<file path="src/rtl/arbiter_v2.sv">
// arbiter_v2: grants one bus master at a time, using fixed-priority or round-robin
// arbitration. It then sequences the address setup, the target handshake and the
// transfer-ending strobe, and flags a timeout when the target never answers.
module arbiter_v2 #(
  parameter int unsigned DEVICE_MAX_NUMBER = 4,
  parameter int unsigned CLK_MAX_TIMEOUT   = 12,
  parameter int unsigned ADDR_SETUP        = 2,
  parameter int unsigned ARB_MODE          = 0
) (
  input  logic                                 clock,
  input  logic                                 nreset,
  input  logic [DEVICE_MAX_NUMBER-1:0]         barq,
  output logic [DEVICE_MAX_NUMBER-1:0]         bagd,
  output logic [$clog2(DEVICE_MAX_NUMBER)-1:0] grant_idx,
  output logic                                 busy,
  output logic                                 addressvalid,
  input  logic                                 TargetReady,
  output logic                                 DataStrobe,
  output logic                                 Error
);

  localparam int unsigned N      = DEVICE_MAX_NUMBER;
  localparam int unsigned IdxW   = $clog2(DEVICE_MAX_NUMBER);
  localparam int unsigned ToW    = $clog2(CLK_MAX_TIMEOUT + 1);
  localparam int unsigned SetupW = $clog2(ADDR_SETUP + 1);

  typedef enum logic [2:0] {
    StIdle   = 3'd0,
    StSetup  = 3'd1,
    StWait   = 3'd2,
    StStrobe = 3'd3,
    StEnd    = 3'd4
  } stateT;

  stateT             state;
  logic [IdxW-1:0]   rrPtr;
  logic [ToW-1:0]    timeoutCnt;
  logic [SetupW-1:0] setupCnt;

  logic [IdxW-1:0]   winner;
  logic [IdxW-1:0]   cand;
  logic              found;
  logic [IdxW-1:0]   nextPtr;
  logic [N-1:0]      winnerOneHot;

  // Pick the first requester: from index 0 (fixed) or from the rotating pointer (round-robin)
  always_comb begin
    winner = '0;
    found  = 1'b0;
    cand   = '0;
    for (int unsigned i = 0; i < N; i++) begin
      if (ARB_MODE == 1) cand = IdxW'((32'(rrPtr) + i) % N);
      else               cand = IdxW'(i);
      if (!found && barq[cand]) begin
        found  = 1'b1;
        winner = cand;
      end
    end
  end

  // Round-robin pointer moves just past the winner, wrapping at the last master
  always_comb begin
    nextPtr = (32'(winner) == N - 1) ? '0 : winner + IdxW'(1);
  end

  // One-hot form of the winning index for the grant vector
  always_comb begin
    winnerOneHot         = '0;
    winnerOneHot[winner] = 1'b1;
  end

  // Transfer sequencer: the state, the counters and all registered outputs
  always_ff @(posedge clock or negedge nreset) begin
    if (!nreset) begin
      state        <= StIdle;
      rrPtr        <= '0;
      timeoutCnt   <= '0;
      setupCnt     <= '0;
      bagd         <= '0;
      grant_idx    <= '0;
      busy         <= 1'b0;
      addressvalid <= 1'b0;
      DataStrobe   <= 1'b0;
      Error        <= 1'b0;
    end else begin
      case (state)
        StIdle: begin
          DataStrobe <= 1'b0;
          Error      <= 1'b0;
          if (|barq) begin
            bagd      <= winnerOneHot;
            grant_idx <= winner;
            busy      <= 1'b1;
            setupCnt  <= '0;
            state     <= StSetup;
            if (ARB_MODE == 1) rrPtr <= nextPtr;
          end
        end
        StSetup: begin
          // Give the address mux ADDR_SETUP cycles to settle before the decode window opens
          if (setupCnt == SetupW'(ADDR_SETUP - 1)) begin
            addressvalid <= 1'b1;
            timeoutCnt   <= '0;
            state        <= StWait;
          end else begin
            setupCnt <= setupCnt + SetupW'(1);
          end
        end
        StWait: begin
          // A ready on the final allowed cycle still counts as a normal completion
          if (TargetReady) begin
            DataStrobe <= 1'b1;
            state      <= StStrobe;
          end else if (timeoutCnt == ToW'(CLK_MAX_TIMEOUT - 1)) begin
            DataStrobe <= 1'b1;
            Error      <= 1'b1;
            state      <= StStrobe;
          end else begin
            timeoutCnt <= timeoutCnt + ToW'(1);
          end
        end
        StStrobe: begin
          DataStrobe   <= 1'b0;
          Error        <= 1'b0;
          bagd         <= '0;
          grant_idx    <= '0;
          busy         <= 1'b0;
          addressvalid <= 1'b0;
          timeoutCnt   <= '0;
          state        <= StEnd;
        end
        StEnd: begin
          // Holds the bus idle for one cycle between consecutive grants
          state <= StIdle;
        end
        default: begin
          state <= StIdle;
        end
      endcase
    end
  end

  // Structural invariants of the grant and strobe outputs
  assert property (@(posedge clock) disable iff (!nreset) $onehot0(bagd));
  assert property (@(posedge clock) disable iff (!nreset) addressvalid |-> (|bagd));
  assert property (@(posedge clock) disable iff (!nreset) DataStrobe |=> !DataStrobe);
  assert property (@(posedge clock) disable iff (!nreset) Error |-> DataStrobe);

endmodule
</file>
<file path="config.mk">
export PLATFORM = asap7
export DESIGN_NAME = arbiter_v2
export DESIGN_NICKNAME = d
export VERILOG_FILES = /design/src/rtl/arbiter_v2.sv
export SDC_FILE = /design/constraint.sdc
export NUM_CORES = 1
export LEC_CHECK = 0
export ABC_AREA = 1
export ABC_CLOCK_PERIOD_IN_PS = 310
export BUFFER_PORTS_ARGS = -buffer_cell BUFx2_ASAP7_75t_R
export CELL_PAD_IN_SITES_DETAIL_PLACEMENT = 0
export CELL_PAD_IN_SITES_GLOBAL_PLACEMENT = 2
export CORE_AREA = 2 2 9.2 9.4
export CORNER = WC
export CTS_CLUSTER_SIZE = 8
export DETAILED_ROUTE_END_ITERATION = 16
export DIE_AREA = 0 0 11.2 11.4
export MAX_ROUTING_LAYER = M5
export PLACE_DENSITY = 0.74
export SLEW_MARGIN = 30
export SYNTH_ARGS = -nofsm -noshare
export SYNTH_HDL_FRONTEND = slang
export SYNTH_SLANG_ARGS = --single-unit
export TNS_END_PERCENT = 10
</file>
<file path="constraint.sdc">
# times in ps, capacitances in fF
create_clock -name clock -period 310 [get_ports clock]
set_input_delay 31 -clock clock [delete_from_list [all_inputs] [get_ports clock]]
set_output_delay 31 -clock clock [all_outputs]
set_load 1 [all_outputs]
</file>
<file path="asap7_excerpts/config.mk">
# Some lines of asap7/config.mk
# A value set with ?= is a default, which the design's own settings replace.
export DONT_USE_CELLS          = *x1p*_ASAP7* *xp*_ASAP7*
export DONT_USE_CELLS          += SDF* ICG*
export PLACE_DENSITY ?= 0.60
export MIN_ROUTING_LAYER       ?= M2
export MIN_CLK_ROUTING_LAYER   ?= M4
export MAX_ROUTING_LAYER       ?= M7
</file>
<file path="asap7_excerpts/tech.lef">
# Some lines of asap7/lef/asap7_tech_1x_201209.lef
LAYER M2
  TYPE ROUTING ;
  DIRECTION HORIZONTAL ;
  WIDTH 0.018 ;
  PITCH 0.045 0.036 ;
END M2
LAYER M3
  TYPE ROUTING ;
  DIRECTION VERTICAL ;
  PITCH 0.036 ;
  WIDTH 0.018 ;
END M3
LAYER M4
  TYPE ROUTING ;
  DIRECTION HORIZONTAL ;
  PITCH 0.048 ;
  WIDTH 0.024 ;
END M4
LAYER M5
  TYPE ROUTING ;
  DIRECTION VERTICAL ;
  PITCH 0.048 ;
  WIDTH 0.024 ;
END M5
LAYER M6
  TYPE ROUTING ;
  DIRECTION HORIZONTAL ;
  PITCH 0.064 ;
  WIDTH 0.032 ;
END M6
LAYER M7
  TYPE ROUTING ;
  DIRECTION VERTICAL ;
  PITCH 0.064 ;
  WIDTH 0.032 ;
  TYPE ROUTING ;
  DIRECTION VERTICAL ;
END M7
# Some lines of asap7/lef/asap7sc7p5t_28_R_1x_220121a.lef
SITE asap7sc7p5t
  CLASS CORE ;
  SIZE 0.054 BY 0.270 ;
END asap7sc7p5t
</file>
<file path="asap7_excerpts/setRC.tcl">
# Some lines of asap7/setRC.tcl
# kohm/um and fF/um, for estimates until the routed wires are extracted.
set_layer_rc -layer M2 -resistance 4.62311E-02 -capacitance 1.84542E-01
set_layer_rc -layer M3 -resistance 3.63251E-02 -capacitance 1.53955E-01
set_layer_rc -layer M4 -resistance 2.03083E-02 -capacitance 1.89434E-01
set_layer_rc -layer M5 -resistance 1.93005E-02 -capacitance 1.71593E-01
set_layer_rc -layer M6 -resistance 1.18619E-02 -capacitance 1.76146E-01
set_layer_rc -layer M7 -resistance 1.25311E-02 -capacitance 1.47030E-01
set_wire_rc -signal -resistance 3.23151E-02 -capacitance 1.73323E-01
set_wire_rc -clock -resistance 5.13971E-02 -capacitance 1.44549E-01
</file>
<file path="asap7_excerpts/cells.lib">
/* Excerpt of the cell library that the flow read, with its values unchanged. Cells: for some kinds
   of gate, the type with the most total area after synthesis of run 1. It also covers part of the
   worst setup path after synthesis of run 1. Delay tables are given for some arcs of that path, cut
   to the rows and columns near its slews and loads. Further tables are examples, with their first
   few index points only. Units and nominal conditions, the same in each file, are given once. Other
   cells, attributes and tables are omitted. */
/* asap7/lib/NLDM/asap7sc7p5t_INVBUF_RVT_SS_nldm_220122.lib.gz */
library (asap7sc7p5t_INVBUF_RVT_SS_nldm_211120) {
  delay_model : table_lookup;
  capacitive_load_unit (1,ff);
  leakage_power_unit : "1pW";
  time_unit : "1ps";
  voltage_unit : "1V";
  nom_temperature : 100;
  nom_voltage : 0.63;
  operating_conditions (PVT_0P63V_100C) {
    process : 1;
    temperature : 100;
    voltage : 0.63;
  }
  lu_table_template (delay_template_7x7_x1) {
    variable_1 : input_net_transition;
    variable_2 : total_output_net_capacitance;
  }
  cell (INVx2_ASAP7_75t_R) {
    area : 0.05832;
    pin (Y) {
      direction : output;
      function : "!A";
      timing () {
        related_pin : "A";
        timing_sense : negative_unate;
        timing_type : combinational;
        cell_rise (delay_template_7x7_x1) {
          index_1 ("40, 80");
          index_2 ("1.44, 2.88, 5.76");
          values ( \
            "19.1038, 26.0429, 36.1645", \
            "25.2373, 34.8508, 49.1032" \
          );
        }
      }
    }
    pin (A) {
      direction : input;
      capacitance : 1.10936;
    }
  }
}
/* asap7/lib/NLDM/asap7sc7p5t_OA_RVT_SS_nldm_211120.lib.gz */
library (asap7sc7p5t_OA_RVT_SS_nldm_211120) {
  lu_table_template (delay_template_7x7_x1) {
    variable_1 : input_net_transition;
    variable_2 : total_output_net_capacitance;
  }
  power_lut_template (power_template_7x7_x1) {
    variable_1 : input_transition_time;
    variable_2 : total_output_net_capacitance;
  }
  cell (OAI21x1_ASAP7_75t_R) {
    area : 0.11664;
    leakage_power () {
      value : 1909.21;
    }
    pin (Y) {
      direction : output;
      function : "(!A1 * !A2) + (!B)";
      timing () {
        related_pin : "A1";
        timing_sense : negative_unate;
        timing_type : combinational;
        cell_rise (delay_template_7x7_x1) {
          index_1 ("20, 40");
          index_2 ("0.72, 1.44, 2.88");
          values ( \
            "19.5484, 24.2141, 33.5061", \
            "24.8917, 30.4295, 39.6214" \
          );
        }
      }
      internal_power () {
        related_pin : "B";
        when : "(!A1 * A2)";
        rise_power (power_template_7x7_x1) {
          index_1 ("5, 10");
          index_2 ("0.72, 1.44");
          values ( \
            "0.260313, 0.26357", \
            "0.255686, 0.258936" \
          );
        }
      }
    }
    pin (A1) {
      direction : input;
      capacitance : 1.02824;
    }
    pin (A2) {
      direction : input;
      capacitance : 0.874367;
    }
    pin (B) {
      direction : input;
      capacitance : 1.16756;
    }
  }
}
/* asap7/lib/NLDM/asap7sc7p5t_SEQ_RVT_SS_nldm_220123.lib */
library (asap7sc7p5t_SEQ_RVT_SS_nldm_220123) {
  power_lut_template (passive_power_template_7x1) {
    variable_1 : input_transition_time;
  }
  cell (DFFASRHQNx1_ASAP7_75t_R) {
    area : 0.37908;
    leakage_power () {
      value : 4004.39;
    }
    pin (QN) {
      direction : output;
      function : "IQN";
    }
    pin (CLK) {
      direction : input;
      capacitance : 0.433982;
      internal_power () {
        when : "(!D * !RESETN * !SETN * !QN)";
        rise_power (passive_power_template_7x1) {
          index_1 ("5, 10");
          values ( \
            "0.212268, 0.210696" \
          );
        }
      }
    }
    pin (D) {
      direction : input;
      capacitance : 0.527811;
    }
    pin (RESETN) {
      direction : input;
      capacitance : 0.704025;
    }
    pin (SETN) {
      direction : input;
      capacitance : 1.02641;
    }
    ff (IQN,IQNN) {
      clear : "!SETN";
      clocked_on : "CLK";
      next_state : "!D";
      preset : "!RESETN";
    }
  }
}
/* asap7/lib/NLDM/asap7sc7p5t_SIMPLE_RVT_SS_nldm_211120.lib.gz */
library (asap7sc7p5t_SIMPLE_RVT_SS_nldm_211120) {
  lu_table_template (delay_template_7x7_x1) {
    variable_1 : input_net_transition;
    variable_2 : total_output_net_capacitance;
  }
  cell (NAND2x2_ASAP7_75t_R) {
    area : 0.1458;
    pin (Y) {
      direction : output;
      function : "(!A) + (!B)";
      timing () {
        related_pin : "A";
        timing_sense : negative_unate;
        timing_type : combinational;
        cell_fall (delay_template_7x7_x1) {
          index_1 ("10, 20, 40, 80");
          index_2 ("1.44, 2.88, 5.76");
          values ( \
            "11.9197, 15.1628, 21.5337", \
            "14.4931, 17.9546, 24.353", \
            "18.0877, 22.2711, 29.5477", \
            "22.9801, 28.4405, 37.457" \
          );
        }
      }
    }
    pin (A) {
      direction : input;
      capacitance : 1.79122;
    }
    pin (B) {
      direction : input;
      capacitance : 1.91095;
    }
  }
  cell (NOR2x1_ASAP7_75t_R) {
    area : 0.08748;
    leakage_power () {
      value : 1352.53;
    }
    pin (Y) {
      direction : output;
      function : "(!A * !B)";
    }
    pin (A) {
      direction : input;
      capacitance : 0.940205;
    }
    pin (B) {
      direction : input;
      capacitance : 0.955654;
    }
  }
  cell (NOR2x2_ASAP7_75t_R) {
    area : 0.1458;
    pin (Y) {
      direction : output;
      function : "(!A * !B)";
      timing () {
        related_pin : "B";
        timing_sense : negative_unate;
        timing_type : combinational;
        cell_fall (delay_template_7x7_x1) {
          index_1 ("10, 20, 40, 80");
          index_2 ("2.88, 5.76, 11.52, 23.04");
          values ( \
            "15.7406, 22.9417, 36.9486, 64.8714", \
            "19.4243, 26.5561, 40.7421, 68.6444", \
            "25.9905, 34.0992, 48.1849, 76.2921", \
            "35.3628, 46.5631, 63.4651, 91.5749" \
          );
        }
      }
    }
    pin (A) {
      direction : input;
      capacitance : 1.81013;
    }
    pin (B) {
      direction : input;
      capacitance : 1.92722;
    }
  }
}
</file>
### Yosys cells after proc, flatten, opt, wreduce, memory -nomap -nowiden

Cells that the tools add are included.

| cells by class | value |
|---|---|
| add/sub/neg operators | 2 |
| order comparisons | 2 |
| equality and inequality tests | 12 |
| muxes and demuxes | 33 |
| reduce and logical (&&, ||, !) cells | 22 |

Operators by type and width:

| kind | number |
|---|---|
| 2-to-1 mux 4 bit | 4 |
| 2-to-1 mux 3 bit | 4 |
| != test 2 bit, second input constant | 6 |
| one-hot mux 3 bit (4 select lines) | 1 |
| one-hot mux 4 bit (3 select lines) | 1 |
| 2-to-1 mux 1 bit | 10 |
| 2-to-1 mux 2 bit | 5 |
| AND reduction 3 bit | 3 |
| one-hot mux 1 bit (2 select lines) | 4 |
| one-hot mux 2 bit (2 select lines) | 2 |
| one-hot mux 4 bit (2 select lines) | 1 |
| nonzero test 2 bit | 4 |
| equality test 3 x 2 -> 1 bit, second input constant | 2 |
| AND reduction 2 bit | 3 |
| adder 4 x 1 -> 4 bit, second input constant | 1 |
| equality test 4 bit, second input constant | 1 |
| logical AND 1 bit | 4 |
| AND reduction 4 bit | 1 |
| OR reduction 4 bit | 1 |
| equality test 3 x 1 -> 1 bit, second input constant | 1 |
| logical NOT 1 bit | 3 |
| logical NOT 3 bit | 1 |
| < comparator 2 x 3 -> 1 bit, second input constant | 1 |
| != test 3 bit, second input constant | 1 |
| 6 further kinds | 6 |

| word-level totals | value |
|---|---|
| register bits | 19 |
| bits of input ports | 7 |
| output and inout port bits | 10 |
| logic and storage cells | 80 |

### Depth between registers and ports, before layout

Gate-level depths: netlist of run 1.

| logic depth | value |
|---|---|
| word-level depth | 16 |
| depth in mapped cells | 7 |
| mapped depth without buffers | 7 |

### Worst setup path before layout of run 1

Ideal clock, no wire load.

| timing path | value |
|---|---|
| path kind | register to register |
| start | register state[2] |
| end | register timeoutCnt[0] |
| library setup time | 37.3 ps |
| arrival time | 314.9 ps |
| data required time | 272.7 ps |
| slack | -42.3 ps |
| stages on the path, launching flop included | 8 |
| buffers on the path | 0 |
| clock period less this slack | 352.3 ps |
| path through | DFFASRHQNx1 > INVx3 > NOR2x2 > NAND2x2 > NOR2x2 > INVx2 > NAND2x2 > OAI21x1 |

| between the ends | value |
|---|---|
| word-level cells in the longest chain between the ends | 3 |
| elaborated cells on any way between the ends | 9 |
| classes of those cells | eq/ne: 6; mux: 1; reduce/logical: 2 |

RTL lines:

| element | RTL line | source |
|---|---|---|
| from (decl) | 35 | `stateT state;` |
| from (signal assigned) | 75 | `state <= StIdle;` |
| from (signal assigned) | 95 | `state <= StSetup;` |
| from (signal assigned) | 104 | `state <= StWait;` |
| equality test 3 x 2 -> 1 bit or equality test 3 x 1 -> 1 bit (tied branches) | 86 | `case (state)` |
| != test 2 bit (no line) or nonzero test 3 bit (tied branches) | - |  |
| AND reduction 4 bit (no line) | - |  |
| to (signal assigned) | 119 | `timeoutCnt <= timeoutCnt + ToW'(1);` |
| to (decl) | 37 | `logic [ToW-1:0] timeoutCnt;` |

Parallel ways exist; a longest one is shown, timed or not.
A chain may end at the register's enable or synchronous reset.

### Final worst setup path of run 1

| timing path | value |
|---|---|
| start | register state[2] |
| end | register grant_idx[1] |

| between the ends | value |
|---|---|
| word-level cells in the longest chain between the ends | 3 |
| elaborated cells on any way between the ends | 6 |
| classes of those cells | eq/ne: 2; mux: 1; reduce/logical: 3 |

RTL lines:

| element | RTL line | source |
|---|---|---|
| equality test 3 x 2 -> 1 bit or logical NOT 3 bit (tied branches) | 86 |  |
| nonzero test 2 bit (no line) or != test 2 bit (tied branches) | - |  |
| AND reduction 2 bit (no line) | - |  |
| to (signal assigned) | 92 | `grant_idx <= winner;` |
| to (decl) | 14 | `output logic [$clog2(DEVICE_MAX_NUMBER)-1:0] grant_idx,` |

Parallel ways exist; a longest one is shown, timed or not.

### The excerpt's cells in the synthesized netlist of run 1

Instances and area:

| library cell | number | area (um^2) |
|---|---|---|
| DFFASRHQNx1 | 19 | 7.203 |
| OAI21x1 | 16 | 1.866 |
| NOR2x1 | 14 | 1.225 |
| NAND2x2 | 5 | 0.729 |
| NOR2x2 | 4 | 0.583 |
| INVx2 | 3 | 0.175 |
| other types (15) | 64 | 5.045 |
| all cells | 125 | 16.825 |

### Cell delays on the worst setup path before layout of run 1

Ideal clock, no wire load.

| launch | value |
|---|---|
| path kind | register to register |
| clock arrival at the launching flip-flop | 0.0 ps |

Arcs:

| library cell | arc | edges | input transition (ps) | load (fF) | cell delay (ps) | arrival at the output (ps) |
|---|---|---|---|---|---|---|
| DFFASRHQNx1 | CLK to QN | rise to fall | 0.0 | 5.53 | 120.9 | 120.9 |
| INVx3 | A to Y | fall to rise | 84.8 | 2.45 | 27.5 | 148.4 |
| NOR2x2 | B to Y | rise to fall | 33.9 | 3.27 | 25.1 | 173.5 |
| NAND2x2 | B to Y | fall to rise | 36.7 | 3.72 | 31.3 | 204.7 |
| NOR2x2 | B to Y | rise to fall | 59.0 | 7.47 | 44.6 | 249.3 |
| INVx2 | A to Y | fall to rise | 50.0 | 1.79 | 22.5 | 271.8 |
| NAND2x2 | A to Y | rise to fall | 26.4 | 4.07 | 22.1 | 293.9 |
| OAI21x1 | A1 to Y | fall to rise | 30.6 | 0.53 | 21.0 | 314.9 |

| end of the path | value |
|---|---|
| arrival time | 314.9 ps |
| data required time | 272.7 ps |
| slack | -42.3 ps |

==> results of run 1 <==
-- synthesized netlist by cell type (2+ instances only) --
| master | number |
|---|---|
| INVx1 | 21 |
| AND3x1 | 3 |
| INVx2 | 3 |
| AO21x1 | 7 |
| NAND2x1 | 10 |
| OAI21x1 | 16 |
| OA21x2 | 3 |
| INVx3 | 2 |
| NOR2x2 | 4 |
| OR3x1 | 2 |
| OAI22x1 | 2 |
| DFFASRHQNx1 | 19 |
| AOI21x1 | 4 |
| AND2x2 | 5 |
| NAND2x2 | 5 |
| NOR2x1 | 14 |
-- logic make-up (layout without fill, tap and decap cells) --
logic type | count (synthesis) | count (layout) | synth area share
buf+inv | 27 | 79 | 0.0789
simple gates | 44 | 44 | 0.263
compound gates | 34 | 34 | 0.227
flops | 19 | 19 | 0.428
other cells | 1 | 19 | 0.00260
-- repair_timing --
| action | in CTS | in global routing |
|---|---|---|
| cloned | 0 | 0 |
| gates resized for setup | 5 | 0 |
| hold buffers | 4 | 0 |
| pin swaps | 5 | 0 |
| endpoints found under the hold margin | 21 | 0 |
| setup buffers | 1 | 0 |
| setup endpoints to repair | 18 | 18 |
-- power groups by stage --
stage | Clock, mW | Sequential [mW] | Combinational [mW]
after global placement | 0 | 0.0898 | 0.206
after floorplan | 0 | 0.0927 | 0.134
after detailed placement | 0 | 0.0904 | 0.208
final | 0.0363 | 0.0885 | 0.214
after global routing | 0.0389 | 0.0899 | 0.228
after CTS | 0.0371 | 0.0888 | 0.218
-- state kept, by name, indices dropped and copies added, names as in the netlist, 2 cells and up --
register    flops
bagd            4
grant_idx       2
setupCnt        2
state           3
timeoutCnt      4
-- layer usage --
| metal | up-vias | wire length [microns] | GRT usage |
|---|---|---|---|
| M1 | 509 | - | - |
| M2 | 629 | 127 | 0.0707 |
| M3 | 47 | 150 | 0.0634 |
| M4 | 11 | 24 | 0.0117 |
| M5 | 0 | 14 | 0.0132 |
| M6 | 0 | 0 | - |
| M7 | - | 0 | - |
-- metrics by stage --
stage,worst slack (ps),util,instance area (sq um)
final,-18.3,0.468,23.4
after global routing,-28.4,0.468,23.4
after CTS,-21.6,0.468,23.4
after detailed placement,-23.6,0.448,22.4
after global placement,-17.4,0.448,22.4
after floorplan,-40.8,-,17.6
-- cell usage in the layout, fill, tap and decap left out, drive strengths merged --
cell       synthesis  routed
NOR2              18      18
AO21               8       8
BUF                0      52
AOI211             1       1
AND3               3       3
AOI21              4       4
OAI21             16      16
NAND2             15      15
OR3                2       2
OAI22              2       2
OA21               3       3
TIEHI              1      19
AND2               6       6
DFFASRHQN         19      19
INV               27      27
-- final cells by class --
type | instances | area [sq um]
Sequential cell | 19 | 7.20
Clock buffer | 4 | 0.423
Tie cell | 19 | 0.831
Multi-Input combinational cell | 78 | 8.43
Fill cell | 280 | 26.6
Tap cell | 52 | 1.52
Timing Repair Buffer | 48 | 3.69
Inverter | 27 | 1.33
-- worst register-to-register path, stage by stage (launching register included) --
cell,delay (ps)
DFFASRHQNx1,123
AND2x4,50
NAND2x2,33
INVx2,25
NAND2x2,23
NAND2x2,20
OAI22x1,23
-- worst max path at each step --
stage                   from            end  depth (start not counted)
floorplan           state[2]  timeoutCnt[3]                          7
global placement    state[0]        bagd[0]                          6
detailed placement  state[2]  timeoutCnt[2]                          6
CTS                 state[2]   grant_idx[1]                          6
global route        state[2]        bagd[0]                          6
finish              state[2]   grant_idx[1]                          6
==> impl_metrics.yaml, run 1 <==
routing:
  firstDrtPassIters: 2
  routedWlPerCell_microns: 1.28
  drt-initial-drc-count: 2
  ant_nets: 0
  viasPerCell: 4.84
  drc_errors: 0
  vias: 1196
  wl_microns: 317
final_layout:
  finalNonFillerCells: 247
  drive_gt1_frac: 0.410
  area_growth_pct: 39.2
  diodes: 0
  final_nets: 203
floorplan:
  fp.coreArea_sq_um: 50.0
  die_area_sq_um: 128
  rows: 26
  start_util: 0.336
  die_x_microns: 11.2
  die_y_microns: 11.4
  ios: 17
worst_setup_path:
  cp.buffers_inverters: 1
  crit_slowest_cell: "DFFASRHQNx1"
  crit_fanout: 5
  cp.arrival_ps: 365
  path_common_cell: "NAND2x2"
  rr_startpoint: "state[2]"
  cpLargestDelayFamily: "simple AND/OR/NAND/NOR gates"
  crit_type: "reg -> reg"
  reg2reg_depth: 6
  path_cells: "AND2x4 > NAND2x2 > INVx2 > NAND2x2 > NAND2x2 > OAI22x1"
  cpPeakStageDelay_ps: 123
  r2r-end: "grant_idx[1]"
  crit_path_end_kind: "flip-flop"
  regToRegSetupSlack_ps: -18
  required_ps: 347
  cp-start-kind: "flip-flop"
run_status:
  violations: "setup timing"
  status: "finished, violations left"
synth:
  synthTopCellsByArea: "DFFASRHQNx1 43%, OAI21x1 11%, NOR2x1 7.3%"
  async_flop_share: 1.00
  ys.flop_type: "DFFASRHQNx1"
  yosysTopAreaCellShare: 0.428
  synth_area_leader_cell: "DFFASRHQNx1"
  synth_seq_cells: 19
  ys.warnings.count: 1
  synth_cell_types: 21
  synth_area_sq_um: 16.8
  syn_area_per_cell_sq_um: 0.135
  synthCells: 125
  seq_area_frac_synth: 0.428
sta:
  final_max_slew_viol_count: 0
  tightest_slew_ps: 130
  fin_skew_ps: 6.04
  setup-tns-final_ps: -181
  slew-limit-headroom: 0.593
  setup_violations: 18
  rsz0062_at_grt: "yes"
  fmax_mhz: 3050
  hold_viol_final: 0
  worst_slack_ps: -18.3
  finalCriticalPeriod_ps: 328
  whs_ps: 9.40
  post-route-period-util: 1.06
power_and_ir_drop:
  p_sw_uw: 147
  swShare: 0.434
  p_comb_frac: 0.632
  p_clk_frac: 0.107
  seq_power_share: 0.261
  p_leak_nw: 243
  intPower_uw: 192
  pwr_density_cell_nw_per_um2: 14500
  peakVddDrop_mv: 2.97
  total_power_uw: 339
hold_path:
  holdCritStartpoint: "TargetReady"
  worstHoldPathCells: 4
  hp-class: "in -> reg"
  hold_end: "Error"
clocking:
  cts_max_level: 1
  cts-root-buf: "BUFx2"
  cts_buffers: 3
  clock_sinks: 19
  clkLatencyLatePin_ps: 68
  tritoncts: "built"
  clock_tree.buffer_depth: 2
  path_clk_slew_ps: 52
grt:
  grt_max_degree: 20
  grt_usage: 0.0424
  grt_pass1_wl_microns: 556
  grt_pass1_vias: 1269
  overflow: 0
job:
  cap_violations: 0
place:
  io_buffers: 16
  dp_hpwl_microns: 268
  gp_congestion: 0.565
  placed_cells: 238
Power figures use the tool's default switching activity.
==> inputs of run 2 (changes only) <==
SKIP_CTS_REPAIR_TIMING = 1   (was not set)
==> impl_metrics.yaml, run 2 (synthesis gave the netlist of run 1 again) <==
final_layout:
  final_cell_mix: "44 x BUFx2, 21 x INVx1, 19 x DFFASRHQNx1, 19 x TIEHIx1, 16 x OAI21x1"
  finish.utilization: 0.469
  top_regs: "bagd x4, timeoutCnt x4, state x3"
  multi_input_area_sq_um: 8.43
  fillCellCount: 282
  diodes: 0
  area_growth_pct: 39.5
  final_nets: 204
  drive_gt1_frac: 0.413
  final-seq-area_sq_um: 7.20
  final_common_cell: "BUFx2"
floorplan:
  die_y_microns: 11.4
  die_x_microns: 11.2
  die_area_sq_um: 128
  start_util: 0.336
  ios: 17
  fp.coreArea_sq_um: 50.0
  rows: 26
grt:
  grt_pass1_vias: 1232
  grt_usage: 0.0419
  grt_pass1_wl_microns: 548
  grt_max_degree: 20
  overflow: 0
routing:
  ant_nets: 0
  route.m4.wl_microns: 21
  wl_m2_microns: 132
  drc_errors: 0
  firstDrtPassIters: 2
  vias: 1210
  viasPerCell: 4.88
  routedWlPerCell_microns: 1.29
  drt-initial-drc-count: 2
  wl_m3_microns: 152
  wl_microns: 320
worst_setup_path:
  cp-startpoint: "state[2]"
  cp-start-kind: "flip-flop"
  cp.arrival_ps: 368
  crit_fanout: 5
  crit_type: "reg -> reg"
  rr_startpoint: "state[2]"
  required_ps: 347
  crit_path_end_kind: "flip-flop"
sta:
  setup_violations: 18
  final_max_slew_viol_count: 0
  finalCriticalPeriod_ps: 332
  hold_viol_final: 0
  tightest_slew_ps: 131
  fmax_mhz: 3010
  worst_slack_ps: -21.8
  post-route-period-util: 1.07
  fin_skew_ps: 6.18
  slew-limit-headroom: 0.591
  rsz0062_at_grt: "yes"
  setup-tns-final_ps: -225
place:
  dp_hpwl_microns: 268
  gp_congestion: 0.565
  io_buffers: 16
power_and_ir_drop:
  p_leak_nw: 244
  total_power_uw: 340
  pwr_density_cell_nw_per_um2: 14500
  peakVddDrop_mv: 3.04
clocking:
  path_clk_slew_ps: 52
  tritoncts: "built"
  clock_sinks: 19
  clkLatencyLatePin_ps: 68
  clock_tree.buffer_depth: 2
  cts_buffers: 3
  cts-root-buf: "BUFx2"
  cts_max_level: 1
hold_path:
  hp-class: "in -> reg"
  holdCritStartpoint: "barq[2]"
run_status:
  violations: "setup timing"
  status: "finished, violations left"
job:
  cap_violations: 0
## run 2: cell count changes in the layout (fill, tap and decap cells not counted)
cell | previous run | this run
BUFx3 | 8 | 7
BUFx2 | 42 | 44
## run 2: power by group
group          total (mW)  leakage, nW  internal [mW]  switching [mW]
clock network      0.0363         7.07         0.0184          0.0179
registers          0.0885         39.4         0.0745          0.0140
logic               0.215          198         0.0993           0.116
## run 2: layer usage
metal / GRT usage / part of all wire / vias up
M7: - / 0 / -
M6: - / 0 / 0
M5: 0.0129 / 0.044 / 0
M4: 0.0113 / 0.066 / 11
M3: 0.0620 / 0.48 / 45
M2: 0.0709 / 0.41 / 643
M1: - / - / 511
## run 2: final timing paths
| path | slack (ps) | to | cells past startpoint |
|---|---|---|---|
| setup / recovery | -22 | grant_idx[1] | 6 |
| hold reg to reg | 81 | grant_idx[0] | 1 |
| setup reg to reg | -22 | grant_idx[1] | 6 |
| min in group asynchronous | 16 | DataStrobe | 3 |
| max in group asynchronous | 256 | bagd[0] | 3 |
| hold / removal | 10 | bagd[2] | 3 |
## run 2: final cells by class
cell class,count,area share
multi-input combinational,78,0.359
clock buffer,4,0.0180
tie,19,0.0354
tap,52,0.0646
sequential,19,0.307
inverter,27,0.0565
timing repair buffer,49,0.160
## run 2: per-stage QoR
step           instance area (sq um)  setup slack (ps)  hold slack [ps]  std cells
5_1_grt                         23.5             -30.5             6.07        248
6_report                        23.5             -21.8             9.64        248
3_3_place_gp                    22.4             -17.4             58.6        238
3_5_place_dp                    22.4             -23.6             59.4        238
4_1_cts                         22.8             -26.1            -29.1        242
2_1_floorplan                   17.6             -40.8             2.75        143
## run 2: worst max-delay path, stage by stage (launching register included)
cell	delay [ps]
DFFASRHQNx1	123
AND2x4	51
NAND2x2	33
INVx2	24
NAND2x2	23
NAND2x2	20
OAI22x1	23
==> inputs of run 3 (changes only) <==
ABC_AREA = not set   (was 1)
CORE_AREA = 2 2 8.8 9   (was 2 2 9.2 9.4)
DIE_AREA = 0 0 10.8 11   (was 0 0 11.2 11.4)
PLACE_DENSITY = 0.73   (was 0.74)
==> impl_metrics.yaml, run 3 <==
run_status:
  status: "finished, violations left"
  violations: "setup timing"
final_layout:
  final_nets: 172
  fillCellCount: 258
  final_common_cell: "BUFx2"
  top_regs: "bagd x4, timeoutCnt x4, state x3"
  drive_gt1_frac: 0.378
  final_cell_mix: "41 x BUFx2, 21 x INVx1, 19 x DFFASRHQNx1, 19 x TIEHIx1"
  area_growth_pct: 38.5
  diodes: 0
  stdcell_area_sq_um: 20.1
worst_setup_path:
  crit_fanout: 6
  cp.arrival_ps: 363
  cpLargestDelayFamily: "flip-flops"
  cpPeakStageDelay_ps: 128
  crit_slowest_cell: "DFFASRHQNx1"
  crit_type: "reg -> reg"
  cp.buffers_inverters: 1
  regToRegSetupSlack_ps: -9
  path_cells: "AND3x1 > BUFx2 > AND2x2 > AO32x1"
  cp-start-kind: "flip-flop"
  required_ps: 354
  crit_path_end_kind: "flip-flop"
sta:
  post-route-period-util: 1.03
  fin_skew_ps: 6.99
  setup-tns-final_ps: -40.4
  final_max_slew_viol_count: 0
  slew-limit-headroom: 0.600
  tightest_slew_ps: 128
  rsz0062_at_grt: "yes"
  worst_slack_ps: -8.78
  fmax_mhz: 3140
  hold_viol_final: 0
  finalCriticalPeriod_ps: 319
  setup_violations: 9
synth:
  synth_compound_area_frac: 0.217
  synth_comb_area_leader: "compound AO/OA/AOI/OAI gates"
  async_flop_share: 1.00
  synthTopCellsByArea: "DFFASRHQNx1 50%, INVx1 6.6%, NAND2x1 4.8%"
  ys.warnings.count: 1
  synth_cell_types: 22
  synth_seq_cells: 19
  synth-simple-area-share: 0.197
  synthXorXnorAreaFrac: 0
  synth_common_cells: "22 x INVx1, 19 x DFFASRHQNx1, 8 x NAND2x1"
  synth_area_leader_cell: "DFFASRHQNx1"
  yosysTopAreaCellShare: 0.497
  seq_area_frac_synth: 0.497
  synthCells: 105
  synth_area_sq_um: 14.5
  synth_fa_ha_area_frac: 0
  syn_area_per_cell_sq_um: 0.138
  ys.flop_type: "DFFASRHQNx1"
  yosysMostFrequentCell: "INVx1"
power_and_ir_drop:
  swShare: 0.384
  peakVddDrop_mv: 2.17
  intPower_uw: 159
  pwr_density_cell_nw_per_um2: 12800
  seq_power_share: 0.331
  p_leak_nw: 194
  p_clk_frac: 0.141
  p_comb_frac: 0.527
  p_sw_uw: 98.9
grt:
  grt_pass1_vias: 1072
  grt_usage: 0.0400
  overflow: 0
  grt_pass1_wl_microns: 467
  grt_max_degree: 20
routing:
  wl_microns: 289
  firstDrtPassIters: 2
  ant_nets: 0
  highest-signal-layer: "M5"
  wl_m3_microns: 149
  viasPerCell: 5.22
  route.m4.wl_microns: 17
  wl_m2_microns: 105
  vias: 1117
  drt-initial-drc-count: 38
  routedWlPerCell_microns: 1.35
  drc_errors: 0
place:
  io_buffers: 16
  dpl_cell_area_sq_um: 19.2
  gp_congestion: 0.562
  dp_hpwl_microns: 235
floorplan:
  fp.coreArea_sq_um: 45.2
  rows: 25
  die_y_microns: 11
  die_area_sq_um: 119
  ios: 17
  start_util: 0.321
  die_x_microns: 10.8
clocking:
  path_clk_slew_ps: 54
  clock_sinks: 19
  tritoncts: "built"
  cts_buffers: 3
  cts-root-buf: "BUFx2"
  clkLatencyLatePin_ps: 69
  clock_tree.buffer_depth: 2
  cts_max_level: 1
job:
  cap_violations: 0
hold_path:
  hp-class: "in -> reg"
==> run 3: cell count changes in the layout (fill, tap and decap cells not counted), moves of 2 or more <==
cell,change
BUFx3,-5
AND3x1,+2
OAI21x1,-12
AO221x1,+2
OA211x2,+3
NAND2x2,-7
BUFx2,-3
INVx3,-2
OR4x1,+3
AO32x1,+2
NOR2x2,-4
NOR2x1,-9
AOI21x1,-3
==> run 3: cells by family after synthesis <==
group	after synthesis
simple gates	32
compound gates	27
buf+inv	26
flops	19
other cells	1
==> run 3: final cells by class <==
type                            count  area [sq um]  share of cell area
Clock buffer                        4         0.423              0.0211
Multi-Input combinational cell     59          6.18               0.308
Tie cell                           19         0.831              0.0414
Inverter                           23          1.04              0.0516
Timing Repair Buffer               40          2.95               0.147
Sequential cell                    19          7.20               0.359
Tap cell                           50          1.46              0.0726
==> run 3: worst min-delay path, delay by kind of cell <==
| family | cells | cell delay, ps |
|---|---|---|
| buffers and inverters | 2 | 55 |
| AO/OA/AOI/OAI | 1 | 13 |
| AND/OR/NAND/NOR | 1 | 16 |
==> run 3: power by group through the flow <==
stage / logic (mW) / registers (mW) / clock network (mW)
3_5_place_dp: 0.135 / 0.0868 / 0
5_1_grt: 0.144 / 0.0869 / 0.0398
4_1_cts: 0.135 / 0.0853 / 0.0375
3_3_place_gp: 0.134 / 0.0866 / 0
2_1_floorplan: 0.0908 / 0.0873 / 0
6_report: 0.136 / 0.0854 / 0.0364
==> run 3: worst paths after layout <==
path                           from            end  cells after the start
setup / recovery           state[1]        bagd[1]                      4
hold / removal              barq[3]   grant_idx[1]                      4
setup reg to reg           state[1]        bagd[1]                      4
hold reg to reg                busy           busy                      1
max in group asynchronous    nreset       state[1]                      3
min in group asynchronous    nreset  timeoutCnt[1]                      3
==> run 3: metrics by stage <==
stage / hold slack [ps] / std cells / worst slack [ps] / util / power (mW)
floorplan: 2.75 / 123 / -6.13 / - / 0.178
global placement: 58.9 / 205 / -1.64 / 0.425 / 0.221
detailed placement: 59.2 / 205 / -9.94 / 0.425 / 0.222
CTS: -30.4 / 209 / -17.1 / 0.435 / 0.258
global route: 11.8 / 214 / -18.3 / 0.444 / 0.271
finish: 13.7 / 214 / -8.78 / 0.444 / 0.258
==> run 3: layer usage <==
layer  vias to the layer above  GRT usage
M5                           0     0.0144
M6                           0          -
M1                         446          -
M4                          17     0.0122
M7                           -          -
M3                          43     0.0638
M2                         611     0.0590
